$ cat config.mk
export PLATFORM = asap7
export DESIGN_NAME = updown_counter_param
export DESIGN_NICKNAME = d
export VERILOG_FILES = /design/src/rtl/updown_counter_param.sv
export SDC_FILE = /design/constraint.sdc
export NUM_CORES = 1
export LEC_CHECK = 0
export BUFFER_PORTS_ARGS = -buffer_cell BUFx2_ASAP7_75t_R
export CAP_MARGIN = 25
export CORE_ASPECT_RATIO = 1.1
export CORE_MARGIN = 1.2
export CORE_UTILIZATION = 55
export CORNER = TC
export DETAILED_ROUTE_END_ITERATION = 6
export GPL_TIMING_DRIVEN = 0
export PLACE_DENSITY = 0.81
export SETUP_SLACK_MARGIN = 20.0
export SYNTH_ARGS = -nofsm -noshare
export SYNTH_HDL_FRONTEND = slang
export SYNTH_SLANG_ARGS = --single-unit
$ cat constraint.sdc
# times in ps, capacitances in fF
create_clock -name clk -period 1030 [get_ports clk]
set_input_delay 206 -clock clk [delete_from_list [all_inputs] [get_ports clk]]
set_output_delay 206 -clock clk [all_outputs]
set_load 0.5 [all_outputs]
$ cat src/rtl/updown_counter_param.sv
// Parametrised up/down counter with programmable step, runtime bounds, and
// wrap/saturate bound policy; flags a one-cycle tc pulse and sticky ovf/udf.
module updown_counter_param #(
  parameter int               WIDTH     = 8,
  parameter logic [WIDTH-1:0] RESET_VAL = '0
) (
  input  logic             clk,
  input  logic             rst,
  input  logic             en,
  input  logic             up,
  input  logic [WIDTH-1:0] step,
  input  logic             mode,
  input  logic [WIDTH-1:0] lo,
  input  logic [WIDTH-1:0] hi,
  input  logic             load,
  input  logic [WIDTH-1:0] loadin,
  input  logic             clr_flags,
  output logic [WIDTH-1:0] y,
  output logic             tc,
  output logic             ovf,
  output logic             udf
);

  logic [WIDTH-1:0] y_q, y_d;
  logic             tc_q, tc_d;
  logic             ovf_q, ovf_d;
  logic             udf_q, udf_d;

  logic [WIDTH:0]   sum;
  logic [WIDTH:0]   diff;
  logic             counting;
  logic             step_nz;
  logic             ovf_evt;
  logic             udf_evt;

  // Both directions are computed one bit wider so carry/borrow fall out naturally.
  assign sum      = {1'b0, y_q} + {1'b0, step};
  assign diff     = {1'b0, y_q} - {1'b0, step};
  assign counting = en && !load;
  assign step_nz  = (step != '0);

  assign ovf_evt = counting && step_nz && up && (sum > {1'b0, hi});
  assign udf_evt = counting && step_nz && !up &&
                   !((y_q >= step) && (diff[WIDTH-1:0] >= lo));

  always_comb begin
    y_d = y_q;
    if (load) begin
      y_d = loadin;
    end else if (ovf_evt) begin
      y_d = mode ? hi : lo;
    end else if (udf_evt) begin
      y_d = mode ? lo : hi;
    end else if (counting) begin
      y_d = up ? sum[WIDTH-1:0] : diff[WIDTH-1:0];
    end
  end

  // Setting an event flag overrides a simultaneous clear.
  always_comb begin
    tc_d  = ovf_evt || udf_evt;
    ovf_d = (ovf_q && !clr_flags) || ovf_evt;
    udf_d = (udf_q && !clr_flags) || udf_evt;
  end

  always_ff @(posedge clk) begin
    if (rst) begin
      y_q   <= RESET_VAL;
      tc_q  <= 1'b0;
      ovf_q <= 1'b0;
      udf_q <= 1'b0;
    end else begin
      y_q   <= y_d;
      tc_q  <= tc_d;
      ovf_q <= ovf_d;
      udf_q <= udf_d;
    end
  end

  assign y   = y_q;
  assign tc  = tc_q;
  assign ovf = ovf_q;
  assign udf = udf_q;

endmodule
==> results by group, run 1 <==
Placement
  – IO buf count: between 40 and 50
  – Placed Cells: between 300 and 400
  – Routability cong.: ~0.56
  – Pre-CTS setup slack: 258 ps
  – Final HPWL DP: between 500 and 600 µm

Timing
  – Final setup vio count: 0
  – RSZ-0062 raised after global routing: false
  – Crit share post-route: roughly 70%
  – Least-Margin Pin Slew: 119 ps
  – Max-slew headroom: 62.8%
  – Final min period: a little over 700 ps
  – Final setup margin: roughly 300 ps
  – Final setup TNS: 0 ps
  – Max-slew violations: 0
  – Fmax: 1380 MHz
  – Clk_skew: slightly above 3 ps
  – Final hold violations: 0

Clock tree
  – # Post-CTS Setup Buffers: 0
  – H-tree lvl count: 1
  – Clock-pin slew on the worst setup and hold paths: ~23 ps
  – Worst-Skew Late Latency: around 42 ps
  – Post-CTS sizing: 0
  – CTS sink cnt: 11
  – # hold bufs at CTS: 0
  – Root Buffer: BUFx2
  – CTS tree: done
  – Cts bufs inserted: 3
  – Max Buffers Root-to-Sink: 2

Hold path
  – HP Start: ovf
  – Hold Crit Depth: 2
  – Worst min path class: register to register
  – WHS Endpoint: ovf

Job
  – Max Cap Violations: 0

Die
  – Die width: 9.50 µm
  – Core Area: ~53 µm²
  – Initial core utilization: between 50% and 60%
  – Row count: 28
  – Die Y: about 10 µm
  – Ports: 50
  – DIE AREA: around 97 µm²

Global routing
  – Grt ovf: 0
  – Number of global-route vias before repair: 2427
  – Largest net degree at the start of global routing: 11
  – Global-route usage over all layers: about 8.5%
  – First-pass GRT wire length: ~1.1 mm

Route
  – Initial DRC count: 63
  – Wl on M2: 243 µm
  – Routed len/inst: about 1.8 µm
  – Final ANT Viol Nets: 0
  – M4 wire len: around 60 µm
  – WL M3: 345 µm
  – Routed vias/inst: 6.66
  – Drc violations: 0
  – Vias: 2524
  – DRT Wirelength: 669 µm
  – Pre-antenna DRT Iters: 4

Critical path
  – Worst-path cell chain: BUFx2, AND2x2, FAx1, INVx1, FAx1, MAJx3, MAJx2, MAJx2, MAJx2, FAx1, AO21x1, AOI221x1, AND3x1, AOI21x1, AOI221x1, OR4x1, AO32x1
  – CP Max Fanout: 10
  – Setup crit end kind: register
  – Critical-path top delay cell: AOI221x1
  – Crit path buffers/inverters: 2
  – Kind of cell adding the most delay to the critical path: adder cells
  – Worst reg2reg path startpoint: y[0]
  – Register-to-Register Setup Slack: between 400 and 500 ps
  – Reg2reg path depth: 17
  – CP Class: primary input to register
  – Data arrival time at the worst-slack endpoint: around 770 ps
  – Startpoint Class: primary input
  – Worst EP required: 1068 ps
  – CP max stage delay: 62 ps
  – R2r endpoint: y[4]

Synthesis
  – Distinct cells, synth: 43
  – Avg Inst Size Synth: around 0.11 µm²
  – Main flop type after synthesis: DFFHQNx1
  – Ys async rst share: 0%
  – Register area share after synthesis: a little over a tenth
  – Post-Syn Area: about 31 µm²
  – Yosys Warn Count: 1
  – Mapped Cells: 275
  – Syn Nets: ~320
  – FF+latch count, synth: 11

Power
  – Sw power: 31.2 µW
  – Combinational share of power: approximately 70%
  – Clock share of power: a little over a tenth
  – Worst IR drop on VDD: 363 µV
  – Leak pwr: 29.0 nW
  – Pwr/cell area: around 2200 nW/µm²
  – Switching Fraction: about two fifths
  – P_int: between 40 and 50 µW
  – Sequential share of power: about a fifth

Layout
  – Fill count: between 300 and 400
  – Antenna cells: 0
  – NumNets Final: between 300 and 400
  – Share of layout cells above drive strength 1: between 50% and 60%
  – Synth-to-layout area growth: 16.8%
  – Final cell count without fillers: 379

Run status
  – Status: finished clean
[per-stage QoR]
stage	power, mW	utilization, %	hold WS (ps)	cell area [µm²]
after floorplan	0.0616	-	72.7	30.5
after global placement	0.0700	66.6	74.7	35.4
after detailed placement	0.0705	66.6	74.8	35.4
after CTS	0.0785	67.2	75.4	35.7
after global routing	0.0816	67.2	76.3	35.7
final	0.0787	67.2	74.8	35.7
[worst reg2reg max path, stage delays in order (launching register included)]
cell and delay, ps:
DFFHQNx1 70, INVx1 20, AND2x2 24, FAx1 16, INVx1 22, FAx1 33
MAJx3 42, MAJx2 31, MAJx2 29, MAJx2 30, FAx1 60, AO21x1 38
AOI221x1 17, AND3x1 27, AOI21x1 18, AOI221x1 63, OR4x1 56, AO32x1 32
[layout by cell type, fill, tap and decap left out, types with 2 or more instances in the layout]
| cell type | instances |
|---|---|
| AND2x2 | 19 |
| AND3x1 | 4 |
| AO21x1 | 25 |
| AO221x1 | 2 |
| AO32x1 | 8 |
| AOI211x1 | 2 |
| AOI21x1 | 5 |
| AOI221x1 | 2 |
| BUFx2 | 55 |
| BUFx3 | 2 |
| BUFx6f | 5 |
| DFFHQNx1 | 11 |
| FAx1 | 4 |
| INVx1 | 36 |
| INVx2 | 2 |
| MAJx2 | 17 |
| MAJx3 | 2 |
| NAND2x1 | 19 |
| NAND3x1 | 2 |
| NOR2x1 | 8 |
| OA211x2 | 5 |
| OA21x2 | 17 |
| OAI21x1 | 4 |
| OR2x2 | 5 |
| OR3x1 | 21 |
| OR4x1 | 2 |
| XNOR2x1 | 2 |
| XNOR2x2 | 13 |
| XOR2x2 | 10 |
[worst max path at each step]
stage,start,to,slack [ps],cells past startpoint
after floorplan,step[0],y[4],332,16
after global placement,step[0],y[4],266,17
after detailed placement,step[0],y[4],258,17
after CTS,step[0],y[4],301,17
after global routing,step[0],y[4],277,17
final,step[0],y[4],303,17
[layer usage]
metal	part of all wire, %	global-route usage, %
M7	0	0
M6	0	0
M5	3.0	1.52
M4	8.8	2.72
M3	52	18.7
M2	36	18.0
[power by group through the flow]
stage / Combinational [mW] / Sequential [mW] / Clock [mW]
detailed placement: 0.0545 / 0.0160 / 0
CTS: 0.0546 / 0.0156 / 0.00838
global route: 0.0571 / 0.0156 / 0.00887
floorplan: 0.0459 / 0.0157 / 0
global placement: 0.0540 / 0.0160 / 0
finish: 0.0547 / 0.0155 / 0.00849
[final cells by class]
cell class | instances | area (µm²) | share of cell area, %
inverters | 38 | 1.69 | 4.74
clock buffers | 4 | 0.292 | 0.818
well taps | 56 | 1.63 | 4.58
repair buffers | 44 | 3.21 | 8.99
multi-input cells | 210 | 24.0 | 67.3
flip-flops and latches | 11 | 3.21 | 8.99
plain buffers | 16 | 1.63 | 4.58
[Yosys cell counts (all sizes together), types with 2 or more instances]
cell,n,share of area [%]
INV,38,5.5
AO21,25,7.2
OR3,21,6.0
AND2,19,5.4
MAJ,19,8.3
NAND2,19,5.4
OA21,17,5.7
BUF,16,5.3
XNOR2,15,8.0
DFFHQN,11,11
XOR2,10,5.3
AO32,8,3.1
NOR2,8,2.3
OR2,7,2.4
AOI21,5,1.9
OA211,5,1.9
AND3,4,1.1
FA,4,2.7
OAI21,4,1.5
AO221,3,1.5
AND4,2,0.72
AOI211,2,1.1
AOI221,2,1.3
NAND3,2,1.1
OR4,2,0.67
[cell families after synthesis]
kind of cell,after synthesis,synth area share (%)
simple gates,85,25.6
compound gates,77,28.8
buf+inv,54,10.9
xor+xnor,25,13.2
fa+ha+maj,23,10.9
flops,11,10.5
[state kept, by name (all words and copies together) (netlist names)]
signal	flops
udf	1
ovf	1
tc	1
y	8
Note: power is estimated with default switching activity, not from simulation.
==> run 2: changes to the inputs <==
CORE_UTILIZATION = 51   (was 55)
PLACE_DENSITY = 0.79   (was 0.81)
clock period = 650 ps   (was 1030 ps; I/O delays follow)
==> run 2 against run 1 <==
  * Final cell count increased by 2.6%
  * Register-to-register slack worse by 350 ps
  * Sequential power increased by 59%
  * Utilization decreased by 3.1 points
  * Global-route usage fell by 0.55 points
  * Via count grew 1.6%
  * Sequential cell count stayed put
  * First-iteration DRC count shrank 7.9%
  * Critical path depth rose by 2
  * Largest cell class unchanged
==> results by group, run 2 (same netlist as run 1, synthesis figures left out) <==
Run status
  – Status: finished clean

Layout
  – Most frequent cells in the layout: 54 x BUFx2, 36 x INVx1, 24 x AO21x1
  – Final core occ: ~64%
  – Number of flip-flops in the largest register: 8
  – Synth-to-layout area growth: 19.8%
  – Share of layout cells above drive strength 1: between 50% and 60%
  – Antenna cells: 0
  – Commonest non-fill, non-tap cell in the layout: BUFx2
  – NumNets Final: about 380

Route
  – DRT Wirelength: 669 µm
  – Initial DRC count: between 50 and 60
  – Drc violations: 0
  – Routed len/inst: around 1.7 µm
  – Final ANT Viol Nets: 0
  – Vias: between 2000 and 3000
  – Routed vias/inst: between 6 and 7
  – Pre-antenna DRT Iters: 3

Die
  – DIE AREA: roughly 100 µm²
  – Die width: slightly below 10 µm
  – Die Y: about 11 µm
  – Initial core utilization: between 50 and 60%
  – Ports: 50
  – Row count: 29
  – Core Area: 57.1 µm²

Clock tree
  – H-tree lvl count: 1
  – Max Buffers Root-to-Sink: 2
  – Cts bufs inserted: 3
  – CTS sink cnt: 11
  – Clock-pin slew on the worst setup and hold paths: 21 ps
  – CTS tree: done
  – # hold bufs at CTS: 0
  – Root Buffer: BUFx2
  – Worst-Skew Late Latency: 41 ps

Global routing
  – Global-route usage over all layers: 7.99%
  – First-pass GRT wire length: about 1.1 mm
  – Number of global-route vias before repair: about 2500
  – Grt ovf: 0
  – Largest net degree at the start of global routing: 11

Job
  – Max Cap Violations: 0

Critical path
  – CP Class: primary input to register
  – Setup crit end kind: register
  – Worst EP required: about 690 ps
  – Startpoint Class: primary input
  – Data arrival time at the worst-slack endpoint: about 650 ps
  – CP Max Fanout: 5

Timing
  – Crit share post-route: between 90 and 100%
  – Fmax: ~1600 MHz
  – Max-slew violations: 0
  – Final hold violations: 0
  – Max-slew headroom: around 71%
  – Least-Margin Pin Slew: approximately 93 ps
  – Clk_skew: ~2.7 ps
  – Final setup TNS: 0 ps
  – Final setup margin: ~38 ps
  – RSZ-0062 raised after global routing: false
  – Final setup vio count: 0
  – Final min period: around 610 ps

Placement
  – Routability cong.: ~0.57
  – Pre-CTS setup slack: -48.4 ps
  – Final HPWL DP: around 550 µm
  – IO buf count: 44

Hold path
  – Worst min path class: register to register

Power
  – Leak pwr: 30.6 nW
  – Worst IR drop on VDD: just over 700 µV
  – Pwr/cell area: 3480 nW/µm²
==> run 2: cell count changes in the layout (fill, tap and decap cells not counted), sizes merged <==
cell | before | now
BUF | 64 | 72
==> run 2: where the power goes <==
part,internal (mW),switching (mW),leakage [nW],total [mW]
sequential,0.0224,0.00222,2.48,0.0246
combinational,0.0490,0.0406,27.9,0.0896
clock,0.00623,0.00701,0.273,0.0132
==> run 2: worst paths after layout <==
| path | slack, ps | cells after the start | end | start |
|---|---|---|---|---|
| worst min-delay path | 75 | 2 | ovf | ovf |
| worst max register to register | 54 | 19 | y[5] | y[0] |
| worst max-delay path | 38 | 19 | y[5] | step[0] |
| worst min register to register | 75 | 2 | ovf | ovf |
==> run 2: metal layers <==
layer  wire length, µm  global-route usage, %  share of wire (%)
M2                 247                   16.7                 37
M3                 342                   17.5                 51
M4                  52                   2.14                7.8
M5                  26                   2.00                3.9
M6                   0                      0                  0
M7                   0                      0                  0
==> run 2: critical path: stages <==
cell,delay [ps]
BUFx2,21
AND2x4,22
FAx1,15
INVx1,23
FAx1,31
MAJx3,39
MAJx2,29
MAJx2,29
MAJx2,30
FAx1,39
BUFx3,27
AO21x2,27
AOI221x1,15
AND3x2,36
AOI21x1,15
AO221x1,38
BUFx3,26
OA21x2,24
AO32x1,30
==> run 2: what timing repair did <==
| item | in CTS | in global routing |
|---|---|---|
| resized for setup | 0 | 6 |
| pin swaps | 2 | 8 |
| endpoints found under the setup margin | 8 | 9 |
| gates cloned | 0 | 1 |
| setup buffers | 4 | 3 |
==> run 2: metrics by stage <==
step | area [µm²] | power, mW | hold WS, ps | instances
final | 36.6 | 0.127 | 74.9 | 389
after global routing | 36.6 | 0.132 | 75.8 | 389
after CTS | 36.1 | 0.125 | 74.8 | 385
after detailed placement | 35.4 | 0.112 | 74.7 | 377
after global placement | 35.4 | 0.111 | 74.5 | 377
after floorplan | 30.5 | 0.0977 | 72.7 | 275
==> run 2: layout make-up <==
class | instances | area, µm²
buffer | 16 | 1.71
clock buffer | 4 | 0.292
fill | 368 | 20.5
inverter | 38 | 1.69
multi-input combinational | 210 | 24.1
sequential | 11 | 3.21
tap | 58 | 1.69
timing repair buffer | 52 | 3.91
==> run 3: changes to the inputs <==
clock period = 525 ps   (was 650 ps; I/O delays follow)
==> run 3 against run 2 <==
  * The run now ends with negative setup slack unresolved
  * Utilization grew 0.92 points
  * Critical path depth is the same
  * Setup slack lost 84 ps
  * First-iteration DRC count shrank 31%
  * Routed wire length grew 3.7%
  * Final cell count grew 1.3%
  * Non-clock buffer count grew 5
  * Power grew 26%
  * Clock skew shrank 0.22 ps
  * Combinational power grew 27%
  * Sequential power grew 22%
  * Die area is the same
  * Critical endpoint unchanged
  * Largest power group unchanged
==> results by group, run 3 (same netlist as run 1, synthesis figures left out) <==
Timing
  – Max-slew headroom: 71.2%
  – Least-Margin Pin Slew: 92.2 ps
  – Worst Hold Slack: between 70 and 80 ps
  – Final setup margin: -46.9 ps
  – Clk_skew: ~2.4 ps
  – Final min period: approximately 570 ps
  – Crit share post-route: 109%
  – RSZ-0062 raised after global routing: true
  – Max-slew violations: 0
  – Final setup vio count: 10
  – Fmax: between 1500 and 2000 MHz
  – Final hold violations: 0
  – Final setup TNS: -374 ps

Placement
  – DP Area: 35.5 µm²
  – IO buf count: 44
  – Placed Cells: around 380
  – Pre-CTS setup slack: -138 ps
  – Routability cong.: approximately 0.57
  – Final HPWL DP: around 560 µm

Power
  – Pwr/cell area: 4320 nW/µm²
  – Combinational share of power: between 70% and 80%
  – Sw power: ~63 µW
  – Worst IR drop on VDD: about 850 µV
  – Clock share of power: between 10% and 20%
  – Sequential share of power: 18.7%
  – P_int: between 90 and 100 µW
  – Leak pwr: about 31 nW
  – Design Power: roughly 160 µW
  – Switching Fraction: approximately two fifths

Route
  – Pre-antenna DRT Iters: 4
  – Routed len/inst: approximately 1.8 µm
  – Vias: 2627
  – Initial DRC count: 40
  – DRT Wirelength: ~700 µm
  – Routed vias/inst: between 6 and 7
  – Final ANT Viol Nets: 0
  – Drc violations: 0

Critical path
  – Worst EP required: ~560 ps
  – Setup crit end kind: register
  – CP Class: register to register
  – Startpoint Class: register
  – CP Max Fanout: 4
  – Data arrival time at the worst-slack endpoint: between 600 and 700 ps
  – Register-to-Register Setup Slack: -47 ps

Job
  – Max Cap Violations: 0

Clock tree
  – Clock-pin slew on the worst setup and hold paths: between 20 and 25 ps
  – Root Buffer: BUFx2
  – CTS sink cnt: 11
  – Max Buffers Root-to-Sink: 2
  – Cts bufs inserted: 3
  – H-tree lvl count: 1
  – Worst-Skew Late Latency: 41 ps
  – # hold bufs at CTS: 0
  – CTS tree: done

Die
  – Core Area: between 50 and 60 µm²
  – Initial core utilization: 53.5%
  – DIE AREA: 103 µm²
  – Die Y: 10.5 µm
  – Ports: 50
  – Die width: approximately 9.8 µm
  – Row count: 29

Global routing
  – First-pass GRT wire length: between 1 and 1.5 mm
  – Grt ovf: 0
  – Global-route usage over all layers: under 10%
  – Number of global-route vias before repair: approximately 2500
  – Largest net degree at the start of global routing: 11

Layout
  – Design area: approximately 37 µm²
  – NumNets Final: 380
  – Final cell count without fillers: ~390
  – Share of layout cells above drive strength 1: a little over half
  – Commonest non-fill, non-tap cell in the layout: BUFx2
  – Synth-to-layout area growth: 21.5%
  – Final core occ: 65.0%
  – Number of flip-flops in the largest register: 8
  – Most frequent cells in the layout: 53 x BUFx2, 36 x INVx1, 25 x AO21x1
  – Antenna cells: 0

Run status
  – Failing checks: negative setup slack
  – Status: finished, violations left

Hold path
  – Worst min path class: register to register
==> run 3: what timing repair did <==
item | in CTS | in global routing
setup buffers | 8 | 4
pin swaps | 6 | 4
endpoints found under the setup margin | 10 | 10
cloned | 1 | 0
hold endpoints to repair | 0 | 0
gates resized for setup | 4 | 0
==> run 3: path summary, 6_finish.rpt <==
check	cells after the start	start	endpoint
max	19	y[0]	y[5]
min	2	udf	udf
max reg2reg	19	y[0]	y[5]
min reg2reg	2	udf	udf
==> run 3: per-layer routing <==
| layer | GRT usage, % | routed length [µm] | vias to the layer above |
|---|---|---|---|
| M1 | - | - | 1055 |
| M7 | 0 | 0 | - |
| M4 | 1.90 | 50 | 37 |
| M6 | 0 | 0 | 0 |
| M2 | 16.8 | 259 | 1386 |
| M3 | 18.2 | 354 | 149 |
| M5 | 2.16 | 31 | 0 |
==> run 3: worst max-delay path, stage by stage, from the launching register on <==
cell and delay (ps):
DFFHQNx1 60, INVx1 19, AND2x4 21, FAx1 15
INVx1 21, FAx1 25, MAJx3 38, MAJx2 30
MAJx2 29, MAJx2 31, FAx1 41, BUFx3 27
AO21x1 26, AOI221x1 16, AND3x2 35, AOI21x1 13
AO221x1 38, BUFx3 26, OA21x2 24, AO32x1 28
==> run 3: layout make-up <==
cell class,instances,area [µm²]
multi-input combinational,210,24.1
fill,325,20.0
timing repair buffer,57,4.45
sequential,11,3.21
buffer,16,1.71
inverter,38,1.69
tap,58,1.69
clock buffer,4,0.292
==> run 3: power by group through the flow <==
stage	logic [mW]	clock network (mW)	registers [mW]
finish	0.114	0.0162	0.0301
global route	0.119	0.0171	0.0302
CTS	0.112	0.0163	0.0301
detailed placement	0.107	0	0.0314
global placement	0.106	0	0.0314
floorplan	0.0903	0	0.0309
